File: config.mk
export PLATFORM = ihp-sg13g2
export DESIGN_NAME = stv_stream_upsizer
export DESIGN_NICKNAME = d
export VERILOG_FILES = /design/src/rtl/stv_stream_upsizer.sv
export SDC_FILE = /design/constraint.sdc
export NUM_CORES = 1
export LEC_CHECK = 0
export BUFFER_PORTS_ARGS = -buffer_cell sg13g2_buf_2
export CAP_MARGIN = 20
export CORE_MARGIN = 20
export CORE_UTILIZATION = 51
export DETAILED_ROUTE_END_ITERATION = 16
export GPL_TIMING_DRIVEN = 0
export PLACE_DENSITY_LB_ADDON = 0.12
export SYNTH_ARGS = -nofsm -noshare
export SYNTH_HDL_FRONTEND = slang
export SYNTH_SLANG_ARGS = --single-unit
export TNS_END_PERCENT = 30
File: constraint.sdc
create_clock -name clk -period 0.9 [get_ports clk]
set_input_delay 0.09 -clock clk [delete_from_list [all_inputs] [get_ports clk]]
set_output_delay 0.09 -clock clk [all_outputs]
set_load 0.01 [all_outputs]
File: src/rtl/stv_stream_upsizer.sv
// Narrow-to-wide stream packer: gathers RATIO narrow beats (or fewer, when din_last
// arrives early) into one registered wide word with a lane-valid mask.
module stv_stream_upsizer #(
    parameter int unsigned DIN_WIDTH   = 8,
    parameter int unsigned RATIO       = 4,
    localparam int unsigned DOUT_WIDTH = DIN_WIDTH * RATIO,
    localparam int unsigned IDXWIDTH   = $clog2(RATIO)
) (
    input  logic                  clk,
    input  logic                  rst,
    input  logic                  clear,
    input  logic                  din_valid,
    output logic                  din_ready,
    input  logic [DIN_WIDTH-1:0]  din,
    input  logic                  din_last,
    output logic                  dout_valid,
    input  logic                  dout_ready,
    output logic [DOUT_WIDTH-1:0] dout,
    output logic [RATIO-1:0]      dout_mask,
    output logic                  dout_last,
    output logic [IDXWIDTH-1:0]   idx
);

    logic [RATIO-2:0][DIN_WIDTH-1:0] acc_q, acc_d;
    logic [RATIO-2:0]                acc_mask_q, acc_mask_d;
    logic [IDXWIDTH-1:0]             idx_q, idx_d;
    logic [DOUT_WIDTH-1:0]           dout_q, dout_d;
    logic [RATIO-1:0]                dout_mask_q, dout_mask_d;
    logic                            dout_last_q, dout_last_d;
    logic                            dout_valid_q, dout_valid_d;
    logic                            beat_accept;
    logic                            beat_close;

    // Ready depends only on registered state and dout_ready, never on din_valid/din_last.
    assign din_ready   = !dout_valid_q || dout_ready;
    assign beat_accept = din_valid && din_ready;
    assign beat_close  = din_last || (idx_q == IDXWIDTH'(RATIO - 1));

    always_comb begin
        acc_d        = acc_q;
        acc_mask_d   = acc_mask_q;
        idx_d        = idx_q;
        dout_d       = dout_q;
        dout_mask_d  = dout_mask_q;
        dout_last_d  = dout_last_q;
        dout_valid_d = dout_valid_q;

        if (dout_valid_q && dout_ready) begin
            dout_valid_d = 1'b0;
        end

        if (beat_accept) begin
            if (beat_close) begin
                dout_d = '0;
                for (int unsigned i = 0; i < RATIO - 1; i++) begin
                    if (acc_mask_q[i]) begin
                        dout_d[i*DIN_WIDTH +: DIN_WIDTH] = acc_q[i];
                    end
                end
                for (int unsigned i = 0; i < RATIO; i++) begin
                    if (idx_q == IDXWIDTH'(i)) begin
                        dout_d[i*DIN_WIDTH +: DIN_WIDTH] = din;
                    end
                    dout_mask_d[i] = (i <= 32'(idx_q));
                end
                dout_last_d  = din_last;
                dout_valid_d = 1'b1;
                acc_mask_d   = '0;
                idx_d        = '0;
            end else begin
                for (int unsigned i = 0; i < RATIO - 1; i++) begin
                    if (idx_q == IDXWIDTH'(i)) begin
                        acc_d[i]      = din;
                        acc_mask_d[i] = 1'b1;
                    end
                end
                idx_d = idx_q + 1'b1;
            end
        end
    end

    always_ff @(posedge clk) begin
        if (rst || clear) begin
            acc_q        <= '0;
            acc_mask_q   <= '0;
            idx_q        <= '0;
            dout_q       <= '0;
            dout_mask_q  <= '0;
            dout_last_q  <= 1'b0;
            dout_valid_q <= 1'b0;
        end else begin
            acc_q        <= acc_d;
            acc_mask_q   <= acc_mask_d;
            idx_q        <= idx_d;
            dout_q       <= dout_d;
            dout_mask_q  <= dout_mask_d;
            dout_last_q  <= dout_last_d;
            dout_valid_q <= dout_valid_d;
        end
    end

    assign dout       = dout_q;
    assign dout_mask  = dout_mask_q;
    assign dout_last  = dout_last_q;
    assign dout_valid = dout_valid_q;
    assign idx        = idx_q;

`ifdef STV_ASSERT_ON
    din_stable_a: assert property (@(posedge clk) disable iff (rst || clear)
        din_valid && !din_ready |=> din_valid && $stable(din) && $stable(din_last));
    dout_stable_a: assert property (@(posedge clk) disable iff (rst || clear)
        dout_valid && !dout_ready |=> dout_valid && $stable(dout) && $stable(dout_mask)
                                      && $stable(dout_last));
    ratio_a: assert property (@(posedge clk) RATIO >= 2);
`endif

endmodule

==> results by group, run 1 <==
Clock tree
  – Clock Path Buffers: 2
  – Clock-pin slew on the worst setup and hold paths: 0.03 ns
  – Clock latency on the worst-skew pair: around 0.33 ns
  – CTS tree: done
  – # H-tree levels: 4
  – CTS buffer count: 17
  – CTS root buffer: buf_4
  – CTS sink cnt: between 60 and 70

Die
  – Die area: about 22000 sq um
  – Core area: 11500 sq um
  – Die H: about 150 um
  – Initial core utilization: 0.531
  – I/O pins: 55
  – Core Rows: 28
  – Tap cells: 0
  – DIE WIDTH: roughly 150 um

Yosys
  – Complex-gate fraction of the synthesized area: 0.0616
  – Largest family of logic cells by synthesized area: simple AND/OR/NAND/NOR gates
  – Ys Warns: 1
  – Simple-gate portion of the synthesized area: 0.231
  – FF+latch count, synth: 67
  – Post-Syn Area per Cell: roughly 18 sq um
  – Sequential element share of the synthesized area: 0.536
  – Mapped cell area: 6120 sq um
  – Cell variety after synth: 28
  – Syn Inst Count: 345
  – Mux share of post-synthesis cell area: 0.0949
  – Post-synthesis xor/xnor area fraction: 0
  – Main synth FF type: dfrbpq_1

Layout
  – Ant diodes: 0
  – Fin cells: 546
  – Share of cells above drive strength 1: 0.282
  – Final #Nets: ~550
  – Filler cells: just over 500
  – Finished Core Util: 0.747
  – Synth-to-Final Area Change: 40.8%

Route
  – DRC violations left: 0
  – Via Count: just under 3000
  – Routed vias/inst: 5.46
  – 1st-pass router iterations: 4
  – Metal2 WL: just over 7 mm
  – Routed wire per std cell: 25.2 um
  – Metal3 WL: 5.98 mm
  – Total wire length: 13.7 mm
  – Post-DRT Antenna Nets: 0
  – Wire length on Metal4: approximately 480 um
  – DR iter-0 viols: just under 200

Setup path
  – Critical path class: reg -> reg
  – Worst Path Max Fanout: 8
  – Worst path required time: roughly 1.1 ns
  – Worst Path Arrival: between 1 and 1.5 ns
  – Startpoint class of the critical path: flip-flop
  – R2R Path Start: idx[0]
  – R2R cell count: 10
  – Setup crit end kind: flip-flop
  – R2r setup slk: -0.25 ns
  – Reg-to-Reg End: dout[21]

Place
  – Gpl congestion: 0.497
  – IO buf count: 53
  – # placed instances: between 400 and 500
  – DPL Wire Length: about 9.5 mm

Global routing
  – Vias in the first global route: roughly 3000
  – Initial antenna violation count: 0
  – Maximum number of pins on one net before global-route repair: 17
  – Overall routing resource usage: 0.0854
  – First-pass GRT wire length: between 20 and 25 mm
  – Gr ovfl total: 0

Timing
  – Fin. Hold Viols: 0
  – Hold slack: 0.00644 ns
  – Clock Skew: 0.00385 ns
  – Tmin final: about 1.2 ns
  – Final worst setup slack: -0.254 ns
  – Worst slew pin tran: around 0.24 ns
  – Unrepaired setup endpoints after global routing: true
  – Fmax: 867 MHz
  – Final setup violation count: 66
  – Slew margin rel.: 0.903
  – Slew Limit Fails: 0
  – Max-fanout violation count: 1
  – Ratio of final minimum period to clock period: 1.28

Worst hold path
  – Hold_sp: din[4]
  – Min-Delay Endpoint: acc_q[12]
  – Hold WC Path Type: in -> reg
  – Worst Hold Depth: 3

Flow run
  – Max Cap Viol: 0

Power
  – Worst vdd ir: between 20 and 25 mV
  – Leak Pwr: 0.248 uW
  – Power per Cell Area: slightly above 800 nW/um^2

Outcome
  – Status: finished with violations
  – Failing checks: max-fanout violations, negative setup slack
==> where the power goes <==
part | total (uW) | internal (uW) | switching (uW)
logic | 550 | 272 | 278
registers | 4110 | 4090 | 16.6
clock network | 2310 | 1410 | 899
total | 6960 | 5770 | 1190
==> worst max-delay path, cell delays in order, from the launching register on <==
cell      delay, ns
dfrbpq_2       0.20
buf_8          0.08
a21o_1         0.12
nand3_1        0.10
buf_4          0.12
buf_16         0.08
buf_16         0.07
buf_16         0.07
buf_1          0.07
nor2_2         0.06
nor3_2         0.05
==> timing repair <==
action / CTS / global route
pin swaps: 27 / 17
gates cloned: 0 / 0
hold endpoints to repair: 7 / 0
resized for setup: 86 / 20
setup endpoints to repair: 67 / 68
setup buffers: 12 / 13
hold buffers: 5 / 0
==> cell type report <==
class	count	area, sq um	area share
Clock buffer	19	406	0.0472
Inverter	5	27.2	0.00316
Buffer	26	410	0.0476
Sequential cell	67	3290	0.381
Timing Repair Buffer	107	1350	0.157
Clock inverter	13	70.8	0.00821
Multi-Input combinational cell	242	2580	0.299
Tie cell	67	486	0.0564
==> state kept, by name (all words and copies together) (netlist names) <==
name and flops:
dout 32, acc_q 24, dout_mask 4, acc_mask_q 3
idx 2, dout_last 1, dout_valid 1
==> layer usage <==
layer | up-vias | part of all wire | global-route usage
Metal2 | 1376 | 0.53 | 0.212
Metal3 | 78 | 0.44 | 0.134
Metal4 | 2 | 0.035 | 0.00608
Metal5 | - | 0.00036 | 0
Metal1 | 1523 | - | -
==> cell usage after synthesis, drive strengths merged, types with 2 or more instances <==
cell type | number | share of area
nor3 | 26 | 0.039
mux2 | 32 | 0.095
buf | 30 | 0.070
o21ai | 2 | 0.0030
nand2 | 37 | 0.044
a21oi | 27 | 0.040
nand2b | 3 | 0.0053
nand4 | 3 | 0.0053
nor2b | 8 | 0.012
dfrbpq | 67 | 0.54
or2 | 2 | 0.0030
nor2 | 61 | 0.074
and2 | 25 | 0.037
inv | 5 | 0.0044
and4 | 3 | 0.0071
a22oi | 8 | 0.014
==> worst max path at each step <==
stage                start         to  cells after the start
global route        idx[1]   dout[21]                     10
CTS                 idx[1]  dout_last                      8
floorplan           idx[1]   dout[15]                      7
detailed placement  idx[1]  dout_last                      9
global placement    idx[1]   acc_q[3]                      6
finish              idx[0]   dout[21]                     10
==> per-stage QoR <==
step	setup WS [ns]	TNS, ns	power (uW)	cell area [sq um]
2_1_floorplan	-0.00565	-0.113	4390	6600
3_3_place_gp	-0.140	-3.59	4520	7080
3_5_place_dp	-0.662	-28.27	4540	7260
4_1_cts	-0.184	-7.02	6940	8400
5_1_grt	-0.293	-13.65	7160	8620
6_report	-0.254	-10.00	6960	8620
==> layout by cell type (no fill, tap or decap), types with 2 or more instances in the layout <==
cell	count
dlygate4sd3_1	5
inv_1	18
and4_1	3
a21oi_2	3
dfrbpq_1	64
dfrbpq_2	3
nand2b_1	2
buf_8	33
tiehi	67
o21ai_1	2
a22oi_1	8
nor2_1	38
mux2_1	31
nor2b_1	7
and2_1	25
buf_4	4
nand4_1	3
buf_1	41
nand2_1	36
a21oi_1	24
nor3_1	12
nor2_2	23
buf_16	9
nor3_2	14
buf_2	60
==> cells by family (layout without fill, tap and decap cells) <==
| kind of cell | after synthesis | count (layout) |
|---|---|---|
| buf+inv | 35 | 170 |
| flops | 67 | 67 |
| mux | 32 | 32 |
| other cells | 1 | 67 |
| simple gates | 171 | 171 |
| compound gates | 39 | 39 |
Note: power is estimated with default switching activity, not from simulation.
==> run 2: changes to the inputs <==
--- a/config.mk
+++ b/config.mk
@@ -5,11 +5,11 @@
 export SDC_FILE = /design/constraint.sdc
 export NUM_CORES = 1
 export LEC_CHECK = 0
-export BUFFER_PORTS_ARGS = -buffer_cell sg13g2_buf_2
 export CAP_MARGIN = 20
 export CORE_MARGIN = 20
 export CORE_UTILIZATION = 51
 export DETAILED_ROUTE_END_ITERATION = 16
+export DONT_BUFFER_PORTS = 1
 export GPL_TIMING_DRIVEN = 0
 export PLACE_DENSITY_LB_ADDON = 0.12
 export SYNTH_ARGS = -nofsm -noshare
==> run 2 against run 1 <==
Compared with the run above: the flow still finishes with violations (max-fanout violations, negative setup slack); non-clock buffer count decreased by 52; first-iteration DRC count decreased by 39%; clock skew increased by 0.0026 ns; largest cell class unchanged; critical path type unchanged; cell count decreased by 9.5%; critical endpoint is now dout[19]; power decreased by 0.44%; wire length decreased by 1.5%.
==> results by group, run 2 (synthesized netlist as in run 1, its figures left out) <==
Timing
  – Clock Skew: 0.00648 ns (+0.00263 ns)
  – Slew Limit Fails: 0 (unchanged)
  – Slew margin rel.: 0.918 (+0.0156)
  – Tmin final: 1.20 ns (+0.0508 ns)
  – Worst slew pin tran: 0.205 ns (-0.0390 ns)
  – Unrepaired setup endpoints after global routing: true
  – Ratio of final minimum period to clock period: 1.34 (+0.0564)
  – Fmax: 830 MHz (-4.2%)
  – Final setup violation count: 66 (unchanged)
  – Final worst setup slack: -0.304 ns (-0.0508 ns)
  – Fin. Hold Viols: 0 (unchanged)
  – Max-fanout violation count: 1 (unchanged)

Place
  – # placed instances: 436 (-11%)
  – IO buf count: 0 (-100%)
  – Gpl congestion: 0.497 (about the same)
  – DPL Wire Length: 9.02 mm (-5.1%)
  – Area after DPL: 6780 sq um (-6.6%)

Global routing
  – Overall routing resource usage: 0.0860 (+0.000638)
  – Maximum number of pins on one net before global-route repair: 17 (unchanged)
  – Initial antenna violation count: 0 (unchanged)
  – Gr ovfl total: 0 (unchanged)
  – Vias in the first global route: 2851 (-5.0%)
  – First-pass GRT wire length: 20.6 mm (about the same)

Die
  – Core area: 11500 sq um (unchanged)
  – I/O pins: 55 (unchanged)
  – Die area: 22400 sq um (unchanged)
  – Die H: 150 um (unchanged)
  – Initial core utilization: 0.531 (unchanged)
  – DIE WIDTH: 150 um (unchanged)
  – Core Rows: 28 (unchanged)
  – Tap cells: 0 (unchanged)

Setup path
  – Worst Path Arrival: 1.41 ns (+0.05 ns)
  – Critical path class: reg -> reg
  – Startpoint class of the critical path: flip-flop
  – R2R cell count: 10 (unchanged)
  – Worst Path Max Fanout: 8 (unchanged)
  – R2R Path Start: idx[0]
  – CP startpoint: idx[0]
  – Worst path required time: 1.11 ns (about the same)
  – Setup crit end kind: flip-flop

Layout
  – Fin cells: 494 (-9.5%)
  – Most frequent cells in the layout: tiehi (67), dfrbpq_1 (64), nand2_1 (36), mux2_1 (32), nor2_1 (31)
  – Synth-to-Final Area Change: 35.5%
  – Commonest non-fill, non-tap cell in the layout: tiehi
  – Share of cells above drive strength 1: 0.217 (-0.0655)
  – Final #Nets: 495 (-9.5%)
  – Finished Cell Area: 8300 sq um (-3.7%)
  – Max reg flops: 32 (unchanged)
  – Ant diodes: 0 (unchanged)

Clock tree
  – # H-tree levels: 4 (unchanged)
  – CTS sink cnt: 67 (unchanged)
  – Clock Path Buffers: 2 (unchanged)
  – CTS buffer count: 17 (unchanged)
  – CTS root buffer: buf_4
  – Clock latency on the worst-skew pair: 0.33 ns (about the same)
  – CTS tree: done
  – Clock-pin slew on the worst setup and hold paths: 0.04 ns (about the same)

Route
  – Wire length on Metal4: 494 um (+3.3%)
  – DR iter-0 viols: 117 (-39%)
  – Via Count: 2815 (-5.5%)
  – Max layer used: Metal5
  – Post-DRT Antenna Nets: 0 (unchanged)
  – Routed wire per std cell: 27.4 um (+8.9%)
  – Total wire length: 13.5 mm (-1.5%)
  – DRC violations left: 0 (unchanged)
  – Metal2 WL: 7.25 mm (-0.47%)
  – Metal3 WL: 5.76 mm (-3.6%)
  – 1st-pass router iterations: 4 (unchanged)
  – Routed vias/inst: 5.70 (+4.4%)

Outcome
  – Status: finished with violations
  – Failing checks: max-fanout violations, negative setup slack

Power
  – Leak Pwr: 0.270 uW (+8.6%)
  – Power per Cell Area: 836 nW/um^2 (+3.4%)
  – Worst vdd ir: 9.50 mV (-57%)

Worst hold path
  – Worst Hold Depth: 3 (unchanged)
  – Hold_sp: din[0]
  – Hold WC Path Type: in -> reg

Flow run
  – Max Cap Viol: 0 (unchanged)
## run 2: cell count changes in the layout (fill, tap and decap cells not counted), sizes merged
cell	previous run	this run
buf	147	86
dlygate4sd3	5	14
## run 2: metal layers
layer	up-vias	GRT usage
Metal2	1308	0.222
Metal3	79	0.133
Metal1	1423	-
Metal5	-	0
Metal4	5	0
## run 2: final cells by class
| type | count | area, sq um |
|---|---|---|
| multi-input cells | 242 | 2570 |
| repair buffers | 52 | 929 |
| tie cells | 67 | 486 |
| flip-flops and latches | 67 | 3290 |
| clock buffers | 19 | 406 |
| clock inverters | 13 | 70.8 |
| inverters | 5 | 27.2 |
| plain buffers | 29 | 517 |
| fillers | 498 | 3240 |
## run 2: timing repair
action / CTS / global route
setup buffers: 12 / 1
endpoints found under the setup margin: 67 / 67
hold buffers: 14 / 0
pin swaps: 23 / 27
resized for setup: 75 / 30
endpoints found under the hold margin: 48 / 0
## run 2: power breakdown
| group | total [uW] | internal, uW | switching (uW) |
|---|---|---|---|
| registers | 4120 | 4090 | 29.6 |
| logic | 522 | 271 | 251 |
| clock network | 2290 | 1410 | 885 |
## run 2: path summary, 6_finish.rpt
kind              end  slack (ns)
max reg2reg  dout[19]       -0.30
min          dout[16]        0.02
max          dout[19]       -0.30
min reg2reg  acc_q[8]        0.30
## run 2: per-stage QoR
step / setup WS (ns) / setup TNS, ns / util / total power, uW / hold WS [ns]
final: -0.304 / -14.53 / 0.719 / 6930 / 0.0244
after detailed placement: -0.734 / -30.13 / 0.588 / 4470 / 0.207
after global placement: -0.170 / -5.32 / 0.573 / 4450 / 0.204
after CTS: -0.250 / -13.04 / 0.705 / 6930 / 0.0122
after global routing: -0.358 / -18.55 / 0.719 / 7150 / 0.00608
after floorplan: -0.00565 / -0.113 / - / 4390 / 0.196
## run 2: worst max-delay path: stages, from the launching register on
cell and delay [ns]:
dfrbpq_2 0.21, buf_8 0.08, buf_8 0.07, a21o_1 0.11, nand3_1 0.11, buf_4 0.12, buf_16 0.08, buf_16 0.07
buf_16 0.08, nor2_2 0.09, nor3_2 0.06
==> run 3: changes to the inputs <==
--- a/config.mk
+++ b/config.mk
@@ -6,12 +6,16 @@
 export NUM_CORES = 1
 export LEC_CHECK = 0
 export CAP_MARGIN = 20
+export CELL_PAD_IN_SITES_DETAIL_PLACEMENT = 0
+export CELL_PAD_IN_SITES_GLOBAL_PLACEMENT = 2
 export CORE_MARGIN = 20
-export CORE_UTILIZATION = 51
+export CORE_UTILIZATION = 39
+export CTS_BUF_LIST = sg13g2_buf_4
 export DETAILED_ROUTE_END_ITERATION = 16
 export DONT_BUFFER_PORTS = 1
 export GPL_TIMING_DRIVEN = 0
 export PLACE_DENSITY_LB_ADDON = 0.12
+export SKIP_LAST_GASP = 1
 export SYNTH_ARGS = -nofsm -noshare
 export SYNTH_HDL_FRONTEND = slang
 export SYNTH_SLANG_ARGS = --single-unit
==> run 3 against run 2 <==
Compared with the run above: wire length up 1.1%; global-route usage is 1.5 points lower; clock skew about the same; the flow still finishes with violations (max-fanout violations, negative setup slack); cell count shrank 0.81%; combinational power shrank 17%; critical path type unchanged.
==> results by group, run 3 (synthesized netlist as in run 1, its figures left out) <==
Setup path
  – Reg-to-Reg End: dout_last
  – Critical path class: reg -> reg
  – R2R Path Start: idx[1]
  – Worst path required time: 1.06 ns (-0.05 ns)
  – R2R cell count: 9 (-1)
  – Startpoint class of the critical path: flip-flop
  – Setup crit end kind: flip-flop
  – Worst Path Max Fanout: 8 (unchanged)
  – Worst Path Arrival: 1.35 ns (-0.06 ns)
  – R2r setup slk: -0.29 ns (about the same)

Die
  – Tap cells: 0 (unchanged)
  – Core area: 15100 sq um (+31%)
  – I/O pins: 55 (unchanged)
  – DIE WIDTH: 165 um (+11%)
  – Core Rows: 32 (+14%)
  – Die area: 27300 sq um (+22%)
  – Initial core utilization: 0.405 (-0.125)
  – Die H: 165 um (+11%)

Place
  – # placed instances: 436 (unchanged)
  – IO buf count: 0 (unchanged)
  – DPL Wire Length: 9.66 mm (+7.0%)
  – Gpl congestion: 0.498 (about the same)

Timing
  – Worst slew pin tran: 0.220 ns (+0.0157 ns)
  – Unrepaired setup endpoints after global routing: true
  – Slew margin rel.: 0.912 (-0.00625)
  – Hold slack: 0.0258 ns (+0.00142 ns)
  – Tmin final: 1.19 ns (-0.0143 ns)
  – Ratio of final minimum period to clock period: 1.32 (-0.0159)
  – Slew Limit Fails: 0 (unchanged)
  – Setup tns final: -13.84 ns (+0.695 ns)
  – Clock Skew: 0.00664 ns (+0.000151 ns)
  – Fmax: 840 MHz (+1.2%)
  – Max-fanout violation count: 1 (unchanged)
  – Final worst setup slack: -0.290 ns (+0.0143 ns)
  – Fin. Hold Viols: 0 (unchanged)
  – Final setup violation count: 66 (unchanged)

Clock tree
  – CTS sink cnt: 67 (unchanged)
  – CTS root buffer: buf_4
  – # H-tree levels: 4 (unchanged)
  – Clock latency on the worst-skew pair: 0.29 ns (-0.04 ns)
  – Clock-pin slew on the worst setup and hold paths: 0.04 ns (about the same)
  – CTS buffer count: 17 (unchanged)
  – Clock Path Buffers: 2 (unchanged)
  – CTS tree: done

Power
  – Power per Cell Area: 776 nW/um^2 (-7.2%)
  – Sw Share: 0.167 (-0.00129)
  – Worst vdd ir: 7.67 mV (-19%)
  – Gate power share: 0.072 (-0.003)
  – Sw power: 1010 uW (-13%)
  – Clock Power Share: 0.248 (-0.082)
  – Final Power: 6040 uW (-13%)
  – Int Pwr: 5030 uW (-13%)
  – Leak Pwr: 0.500 uW (+85%)
  – Sequential power share: 0.680 (+0.086)

Global routing
  – Overall routing resource usage: 0.0714 (-0.0147)
  – Gr ovfl total: 0 (unchanged)
  – First-pass GRT wire length: 20.4 mm (-0.87%)
  – Maximum number of pins on one net before global-route repair: 17 (unchanged)
  – Vias in the first global route: 2794 (-2.0%)
  – Initial antenna violation count: 0 (unchanged)

Route
  – Total wire length: 13.7 mm (+1.1%)
  – Post-DRT Antenna Nets: 0 (unchanged)
  – Via Count: 2704 (-3.9%)
  – DRC violations left: 0 (unchanged)
  – Routed wire per std cell: 27.9 um (+1.9%)
  – Routed vias/inst: 5.52 (-3.2%)
  – 1st-pass router iterations: 4 (unchanged)
  – DR iter-0 viols: 115 (-1.7%)

Layout
  – Commonest non-fill, non-tap cell in the layout: tiehi
  – Area of the multi-input gates: 2440 sq um (-5.0%)
  – Final #Nets: 491 (-0.81%)
  – Filler cells: 874 (+76%)
  – Finished Core Util: 0.516 (-0.203)
  – Share of cells above drive strength 1: 0.153 (-0.0635)
  – Fin cells: 490 (-0.81%)
  – Ant diodes: 0 (unchanged)
  – Max reg flops: 32 (unchanged)
  – Synth-to-Final Area Change: 27.3%
  – Seq. cell area: 3290 sq um (unchanged)
  – Most frequent cells in the layout: tiehi (67), dfrbpq_1 (64), nor2_1 (55), buf_1 (33), nand2_1 (33)

Worst hold path
  – Hold WC Path Type: in -> reg
  – Worst Hold Depth: 3 (unchanged)
  – Hold_sp: din[0]
  – Min-Delay Endpoint: dout[0]

Outcome
  – Status: finished with violations
  – Failing checks: max-fanout violations, negative setup slack

Flow run
  – Max Cap Viol: 0 (unchanged)
[run 3: cell count changes in the layout (fill, tap and decap cells not counted), sizes merged]
cell,before,now
dlygate4sd3,14,10
buf,86,84
inv,18,20
[run 3: final cells by class]
class	count	area share
plain buffers	28	0.0613
multi-input cells	242	0.314
clock buffers	17	0.0317
inverters	5	0.00349
repair buffers	49	0.0950
clock inverters	15	0.0105
flip-flops and latches	67	0.422
tie cells	67	0.0624
[run 3: metrics by stage]
step | setup WS, ns | instance area [sq um]
2_1_floorplan | -0.00565 | 6600
3_3_place_gp | -0.170 | 6600
3_5_place_dp | -0.637 | 6780
4_1_cts | -0.279 | 7570
5_1_grt | -0.387 | 7790
6_report | -0.290 | 7790
[run 3: worst max-delay path, cell delays in order (launching register included)]
cell and delay (ns):
dfrbpq_2 0.23, buf_16 0.09, buf_16 0.06, a21o_1 0.11, nand3_1 0.09, buf_4 0.12, buf_16 0.09, buf_8 0.07
buf_8 0.08, a221oi_1 0.11
[run 3: worst max path at each step]
| stage | to | cells past startpoint | from | slack, ns |
|---|---|---|---|---|
| finish | dout_last | 9 | idx[1] | -0.29 |
| global placement | acc_q[1] | 6 | idx[1] | -0.17 |
| detailed placement | dout[23] | 10 | idx[1] | -0.64 |
| floorplan | dout[15] | 7 | idx[1] | -0.006 |
| global route | dout[19] | 10 | idx[1] | -0.39 |
| CTS | dout_last | 9 | idx[1] | -0.28 |
[run 3: power groups by stage]
| stage | clock network (uW) | logic, uW | registers [uW] |
|---|---|---|---|
| floorplan | 0 | 239 | 4150 |
| global placement | 0 | 293 | 4160 |
| detailed placement | 0 | 312 | 4160 |
| CTS | 1540 | 413 | 4110 |
| global route | 1680 | 476 | 4110 |
| finish | 1500 | 434 | 4110 |
[run 3: timing repair]
item | CTS | global route
hold buffers | 9 | 1
setup buffers | 5 | 9
pin swaps | 4 | 7
gates resized for setup | 41 | 25
endpoints found under the hold margin | 36 | 1
endpoints found under the setup margin | 67 | 67
[run 3: per-layer routing]
metal / vias up / wire length (um) / share of wire / global-route usage
Metal5: - / 14 / 0.0010 / 0
Metal2: 1251 / 7050 / 0.52 / 0.172
Metal4: 4 / 199 / 0.015 / 0.00101
Metal1: 1411 / - / - / -
Metal3: 38 / 6420 / 0.47 / 0.118
